`src/rtl/qspi_mem_responder.sv`:
```
// qspi_mem_responder
// ------------------
// Device end of a quad-SPI memory bus. Emulates a small QPI SRAM backed by an
// internal byte array and supports quad read (0xEB, with dummy cycles) and
// quad write (0x38). sck is oversampled by clk_i; cs_in, sck_i and sd_i pass
// through SYNC_STAGES synchronizer flops before any decoding.
//
// Ports
//   clk_i      system clock (>= 8x sck)
//   rst_i      synchronous reset, active high
//   cs_in      chip select, active low
//   sck_i      serial clock, idle low (mode 0)
//   sd_i[3:0]  quad data from the initiator
//   sd_o[3:0]  quad data to the initiator (changes after sck fall)
//   sd_oen_o   per-line drive enable, all ones while driving read data
//   bd_we_i    backdoor write strobe for preloading the array
//   bd_addr_i  backdoor byte address
//   bd_data_i  backdoor byte
module qspi_mem_responder #(
    parameter int DEPTH        = 256,
    parameter int DUMMY_CYCLES = 6,
    parameter int SYNC_STAGES  = 2
) (
    input  logic                     clk_i,
    input  logic                     rst_i,
    input  logic                     cs_in,
    input  logic                     sck_i,
    input  logic [3:0]               sd_i,
    output logic [3:0]               sd_o,
    output logic [3:0]               sd_oen_o,
    input  logic                     bd_we_i,
    input  logic [$clog2(DEPTH)-1:0] bd_addr_i,
    input  logic [7:0]               bd_data_i
);

    localparam int AW  = $clog2(DEPTH);
    // Shift width covers both the 8-bit opcode and the used address bits.
    localparam int SW  = (AW > 8) ? AW : 8;
    localparam int DCW = (DUMMY_CYCLES > 1) ? $clog2(DUMMY_CYCLES) : 1;
    localparam logic [DCW-1:0] DUMMY_LAST = DCW'((DUMMY_CYCLES > 0) ? DUMMY_CYCLES - 1 : 0);

    typedef enum logic [2:0] {
        ST_IDLE,
        ST_CMD,
        ST_ADDR,
        ST_DUMMY,
        ST_RDATA,
        ST_WDATA,
        ST_IGNORE
    } state_t;

    // ------------------------------------------------------------------
    // Input synchronizers
    // ------------------------------------------------------------------
    logic [SYNC_STAGES-1:0]      cs_sync_reg,  cs_sync_next;
    logic [SYNC_STAGES-1:0]      sck_sync_reg, sck_sync_next;
    logic [SYNC_STAGES-1:0][3:0] sd_sync_reg,  sd_sync_next;

    genvar gi;
    generate
        for (gi = 0; gi < SYNC_STAGES; gi++) begin : g_sync
            if (gi == 0) begin : g_first
                assign cs_sync_next[gi]  = cs_in;
                assign sck_sync_next[gi] = sck_i;
                assign sd_sync_next[gi]  = sd_i;
            end else begin : g_rest
                assign cs_sync_next[gi]  = cs_sync_reg[gi-1];
                assign sck_sync_next[gi] = sck_sync_reg[gi-1];
                assign sd_sync_next[gi]  = sd_sync_reg[gi-1];
            end
        end
    endgenerate

    always_ff @(posedge clk_i) begin
        if (rst_i) begin
            cs_sync_reg  <= '1;
            sck_sync_reg <= '0;
            sd_sync_reg  <= '0;
        end else begin
            cs_sync_reg  <= cs_sync_next;
            sck_sync_reg <= sck_sync_next;
            sd_sync_reg  <= sd_sync_next;
        end
    end

    logic       cs_s, sck_s;
    logic [3:0] sd_s;
    assign cs_s  = cs_sync_reg[SYNC_STAGES-1];
    assign sck_s = sck_sync_reg[SYNC_STAGES-1];
    assign sd_s  = sd_sync_reg[SYNC_STAGES-1];

    // ------------------------------------------------------------------
    // Edge detection and cs arming
    // ------------------------------------------------------------------
    // After reset the synchronizer holds a fake "cs high". flush_reg waits
    // until the chain reflects the real pin; armed_reg then requires a real
    // high level on cs before a fall may open a transaction, so a cs already
    // low at reset release is ignored until it rises and falls again.
    logic                   sck_prev_reg;
    logic                   cs_prev_reg;
    logic [SYNC_STAGES-1:0] flush_reg;
    logic                   armed_reg;

    always_ff @(posedge clk_i) begin
        if (rst_i) begin
            sck_prev_reg <= 1'b0;
            cs_prev_reg  <= 1'b1;
            flush_reg    <= '0;
            armed_reg    <= 1'b0;
        end else begin
            sck_prev_reg <= sck_s;
            cs_prev_reg  <= cs_s;
            flush_reg    <= (flush_reg << 1) | SYNC_STAGES'(1);
            if (flush_reg[SYNC_STAGES-1] && cs_s)
                armed_reg <= 1'b1;
        end
    end

    logic sck_rise, sck_fall, cs_fall;
    assign sck_rise = sck_s & ~sck_prev_reg & ~cs_s;
    assign sck_fall = ~sck_s & sck_prev_reg & ~cs_s;
    assign cs_fall  = armed_reg & cs_prev_reg & ~cs_s;

    // ------------------------------------------------------------------
    // Protocol FSM
    // ------------------------------------------------------------------
    state_t          state_reg;
    logic [2:0]      nib_cnt_reg;
    logic [SW-5:0]   shift_reg;
    logic [SW-1:0]   shift_next;
    logic            is_read_reg;
    logic [AW-1:0]   addr_reg;
    logic [DCW-1:0]  dummy_cnt_reg;
    logic            rd_phase_reg;   // 0: high nibble next, 1: low nibble next
    logic            wr_half_reg;    // 1: high nibble of the write byte held
    logic [3:0]      wr_hi_reg;
    logic            load_req_reg;   // refresh rd_byte_reg from addr_reg
    logic [7:0]      rd_byte_reg;

    assign shift_next = {shift_reg, sd_s};

    always_ff @(posedge clk_i) begin
        if (rst_i) begin
            state_reg     <= ST_IDLE;
            nib_cnt_reg   <= '0;
            shift_reg     <= '0;
            is_read_reg   <= 1'b0;
            addr_reg      <= '0;
            dummy_cnt_reg <= '0;
            rd_phase_reg  <= 1'b0;
            wr_half_reg   <= 1'b0;
            wr_hi_reg     <= '0;
            load_req_reg  <= 1'b0;
            sd_o          <= '0;
            sd_oen_o      <= '0;
        end else begin
            load_req_reg <= 1'b0;
            if (cs_s) begin
                // Deselect aborts everything; partial bytes are dropped.
                state_reg    <= ST_IDLE;
                sd_oen_o     <= '0;
                nib_cnt_reg  <= '0;
                rd_phase_reg <= 1'b0;
                wr_half_reg  <= 1'b0;
            end else begin
                case (state_reg)
                    ST_IDLE: begin
                        if (cs_fall) begin
                            state_reg   <= ST_CMD;
                            nib_cnt_reg <= '0;
                            shift_reg   <= '0;
                        end
                    end
                    ST_CMD: begin
                        if (sck_rise) begin
                            shift_reg <= shift_next[SW-5:0];
                            if (nib_cnt_reg == 3'd1) begin
                                nib_cnt_reg <= '0;
                                if (shift_next[7:0] == 8'hEB) begin
                                    is_read_reg <= 1'b1;
                                    state_reg   <= ST_ADDR;
                                end else if (shift_next[7:0] == 8'h38) begin
                                    is_read_reg <= 1'b0;
                                    state_reg   <= ST_ADDR;
                                end else begin
                                    state_reg   <= ST_IGNORE;
                                end
                            end else begin
                                nib_cnt_reg <= nib_cnt_reg + 3'd1;
                            end
                        end
                    end
                    ST_ADDR: begin
                        if (sck_rise) begin
                            shift_reg <= shift_next[SW-5:0];
                            if (nib_cnt_reg == 3'd5) begin
                                nib_cnt_reg <= '0;
                                addr_reg    <= shift_next[AW-1:0];
                                if (!is_read_reg) begin
                                    state_reg   <= ST_WDATA;
                                    wr_half_reg <= 1'b0;
                                end else if (DUMMY_CYCLES == 0) begin
                                    state_reg    <= ST_RDATA;
                                    rd_phase_reg <= 1'b0;
                                    load_req_reg <= 1'b1;
                                end else begin
                                    state_reg     <= ST_DUMMY;
                                    dummy_cnt_reg <= '0;
                                end
                            end else begin
                                nib_cnt_reg <= nib_cnt_reg + 3'd1;
                            end
                        end
                    end
                    ST_DUMMY: begin
                        if (sck_rise) begin
                            if (dummy_cnt_reg == DUMMY_LAST) begin
                                state_reg    <= ST_RDATA;
                                rd_phase_reg <= 1'b0;
                                load_req_reg <= 1'b1;
                            end else begin
                                dummy_cnt_reg <= dummy_cnt_reg + DCW'(1);
                            end
                        end
                    end
                    ST_RDATA: begin
                        if (sck_fall) begin
                            sd_oen_o <= 4'hF;
                            if (!rd_phase_reg) begin
                                sd_o         <= rd_byte_reg[7:4];
                                rd_phase_reg <= 1'b1;
                            end else begin
                                sd_o         <= rd_byte_reg[3:0];
                                rd_phase_reg <= 1'b0;
                                addr_reg     <= addr_reg + AW'(1);
                                load_req_reg <= 1'b1;
                            end
                        end
                    end
                    ST_WDATA: begin
                        if (sck_rise) begin
                            if (!wr_half_reg) begin
                                wr_hi_reg   <= sd_s;
                                wr_half_reg <= 1'b1;
                            end else begin
                                wr_half_reg <= 1'b0;
                                addr_reg    <= addr_reg + AW'(1);
                            end
                        end
                    end
                    default: begin
                        // ST_IGNORE: wait for deselect.
                    end
                endcase
            end
        end
    end

    // ------------------------------------------------------------------
    // Byte array: one write port shared by bus writes and the backdoor
    // (bus commit has priority), one registered read port.
    // ------------------------------------------------------------------
    logic [7:0] mem [DEPTH];
    logic       wr_commit;
    assign wr_commit = (state_reg == ST_WDATA) && sck_rise && wr_half_reg;

    always_ff @(posedge clk_i) begin
        if (wr_commit)
            mem[addr_reg] <= {wr_hi_reg, sd_s};
        else if (bd_we_i)
            mem[bd_addr_i] <= bd_data_i;
        if (load_req_reg)
            rd_byte_reg <= mem[addr_reg];
    end

endmodule

```
`config.mk`:
```
export PLATFORM = asap7
export DESIGN_NAME = qspi_mem_responder
export DESIGN_NICKNAME = d
export VERILOG_FILES = /design/src/rtl/qspi_mem_responder.sv
export SDC_FILE = /design/constraint.sdc
export NUM_CORES = 2
export LEC_CHECK = 0
export BUFFER_PORTS_ARGS = -buffer_cell BUFx2_ASAP7_75t_R
export CORE_ASPECT_RATIO = 1.1
export CORE_UTILIZATION = 40
export CORNER = BC
export CTS_CLUSTER_SIZE = 14
export DETAILED_ROUTE_END_ITERATION = 7
export PLACE_DENSITY = 0.66
export REMOVE_ABC_BUFFERS = 1
export SETUP_SLACK_MARGIN = 50.0
export SLEW_MARGIN = 20
export SYNTH_ARGS = -nofsm -noshare
export SYNTH_HDL_FRONTEND = slang
export SYNTH_SLANG_ARGS = --single-unit
```
`constraint.sdc`:
```
# times in ps, capacitances in fF
create_clock -name clk_i -period 283 [get_ports clk_i]
set_clock_uncertainty 5 [all_clocks]
set_input_delay 28.3 -clock clk_i [delete_from_list [all_inputs] [get_ports clk_i]]
set_output_delay 28.3 -clock clk_i [all_outputs]
set_load 0.5 [all_outputs]
```
==> impl_metrics.toml <==
[route]
dr.pass1.iters = 5
totalWireLength_microns = 38700
dr_wl_m4_microns = 4410
drc = 0
top_layer = "M7"
vias = 105613
viasPerCell = 8.37
first_iter_violations = 2348
wl_m2_microns = 14400
routed-wl-m3_microns = 18900
ant_nets = 0
wl_per_cell_microns = 3.07

[worst_setup_path]
cp-start-kind = "flop"
cp.arrival_ps = 428
crit_fanout = 13
crit_type = "reg2reg"
cp-end-kind = "flop"
worstPathRequired_ps = 372
r2r_slack_ps = -56

[clock_network]
cts_root_buf = "BUFx16f"
cts_buffer_depth = 4
clock_latency_ps = 104
cts-htree-levels = 4
cts_made_buffers = 176
clock_sinks = 2107
clk_pin_slew_ps = 13
cts_tree = "done"

[timing]
fin_tns_setup_ps = -67070
grt_setup_unrepaired = "yes"
worst_pin_slew_ps = 158
setup_violations = 2056
slew-limit-headroom_pct = 50.8
fin_ws_ps = -55.9
fmax_mhz = 2950
whs_ps = 24.4
drv_slew = 0
hold_viol_final = 0
finalCritPeriodShare_pct = 120
min_period_ps = 339

[die]
die_h_microns = 66.0
rows = 236
die-area_sq_um = 3980
io_pins = 33
core_area_sq_um = 3710
die_w_microns = 60.2
start_util_pct = 40.2

[pwr]
peakVddDrop_v = 0.00888
power_density_nw_per_um2 = 17200
leakage_nw = 1290

[yosys]
syn_avg_cell_area_sq_um = 0.127
synthCells = 11774
yosys_warnings = 1
async_flop_share_pct = 0
synth_cell_type_count = 45
yosys_register_bits = 2107
synth_top_area_share_pct = 41.2
ys_seq_area_share_pct = 41.2
yosysMostFrequentCell = "NAND2x1"
yosysTopAreaCell = "DFFHQNx1"
synth_area_leaders = "DFFHQNx1 41%, NAND2x1 18%, OA21x2 14%"
ys.flop_type = "DFFHQNx1"
syn_area_sq_um = 1490
synthTopCellsByCount = "3111 x NAND2x1, 2107 x DFFHQNx1, 2093 x OA21x2"

[placed_design]
gp_congestion = 0.616
io_buffers = 32
dp_hpwl_microns = 26300

[grt]
first_global_vias = 90049
grt_use_total_pct = 11.1
grt_overflow = 0
grt_first_pass_wirelength_microns = 55100
grt_max_degree = 49

[cells_and_area]
drive_above_1_share_pct = 39.7
finalNetCount = 11907
synthToLayoutAreaGrowth_pct = 8.63
diodes = 0
fillers = 16764
largest_register_ffs = 2048

[min_path]
hp-class = "reg2reg"

[run]
maxCapViolations = 0

[outcome]
outcome = "finished with violations"
violations = "setup timing"
-- final timing paths --
path,depth (start not counted),from,to
hold reg to reg,1,sd_sync_next[6],sd_s[2]
setup / recovery,10,addr_reg[1],rd_byte_reg[6]
hold / removal,1,sd_sync_next[6],sd_s[2]
setup reg to reg,10,addr_reg[1],rd_byte_reg[6]
-- kinds of logic (layout without fill, tap and decap cells) --
| family | Yosys count | count (layout) | share of synthesized area [%] |
|---|---|---|---|
| compound gates | 3380 | 3381 | 24.4 |
| xor+xnor | 3 | 3 | 0.0323 |
| buf+inv | 2275 | 2404 | 10.7 |
| flops | 2107 | 2107 | 41.2 |
| simple gates | 4009 | 4012 | 23.7 |
-- through the flow --
stage                     cells  area [sq um]  total power [mW]  setup slack (ps)  utilization, %
after floorplan           10546          1380              15.1             -8104               -
after global placement    12264          1520              15.5             -56.9            41.0
after detailed placement  12264          1520              15.5             -58.0            41.0
after CTS                 12565          1610              27.9             -46.1            43.4
after global routing      12617          1620              28.4             -55.0            43.7
final                     12617          1620              27.9             -55.9            43.7
-- layout make-up --
class	instances	area [sq um]	share of cell area, %
multi-input cells	7396	721	44.5
flip-flops and latches	2107	615	37.9
well taps	710	20.7	1.28
clock inverters	3	0.904	0.0558
repair buffers	1154	138	8.53
inverters	1047	46.3	2.86
clock buffers	200	78.2	4.82
-- critical path: stages, from the launching register on --
cell and delay [ps]:
DFFHQNx3 55, BUFx6f 18, NOR2x2 20, BUFx12f 21
BUFx12f 23, OA211x2 26, OR5x1 32, OA211x2 30
OR3x1 30, AO33x2 35, AO31x2 15
-- per-layer routing --
metal / vias to the layer above / global-route usage [%]
M1: 38882 / -
M2: 59499 / 26.4
M3: 6611 / 23.0
M4: 601 / 2.47
M5: 18 / 2.02
M6: 2 / 0
M7: - / 0.0262
-- what timing repair did --
action                                  in CTS  in global routing
hold buffers                                93                  0
gates resized for setup                     28                132
pin swaps                                   11                 37
endpoints found under the hold margin      920                  0
setup buffers                                5                 28
endpoints found under the setup margin    2075               2071
cloned                                       0                 24
-- cells in the final DEF (no fill, tap or decap), types with 17 or more instances in the layout --
cell type / instances
AND2x2: 46
AND3x1: 94
AO21x1: 104
AO21x2: 27
AO221x1: 22
AO33x2: 29
BUFx12f: 32
BUFx16f: 17
BUFx2: 154
BUFx24: 162
BUFx3: 407
BUFx6f: 566
DFFHQNx1: 2103
INVx1: 1040
NAND2x1: 3081
NAND2x2: 30
NOR2x1: 29
OA211x2: 1028
OA21x2: 2093
OR2x2: 42
OR3x1: 521
OR4x1: 96
OR5x1: 41
-- where the power goes --
part	internal, mW	switching, mW
Sequential	12.3	0.497
Clock	8.31	4.35
Combinational	1.43	1.02
Total	22.0	5.87
(Power assumes the default switching activity.)
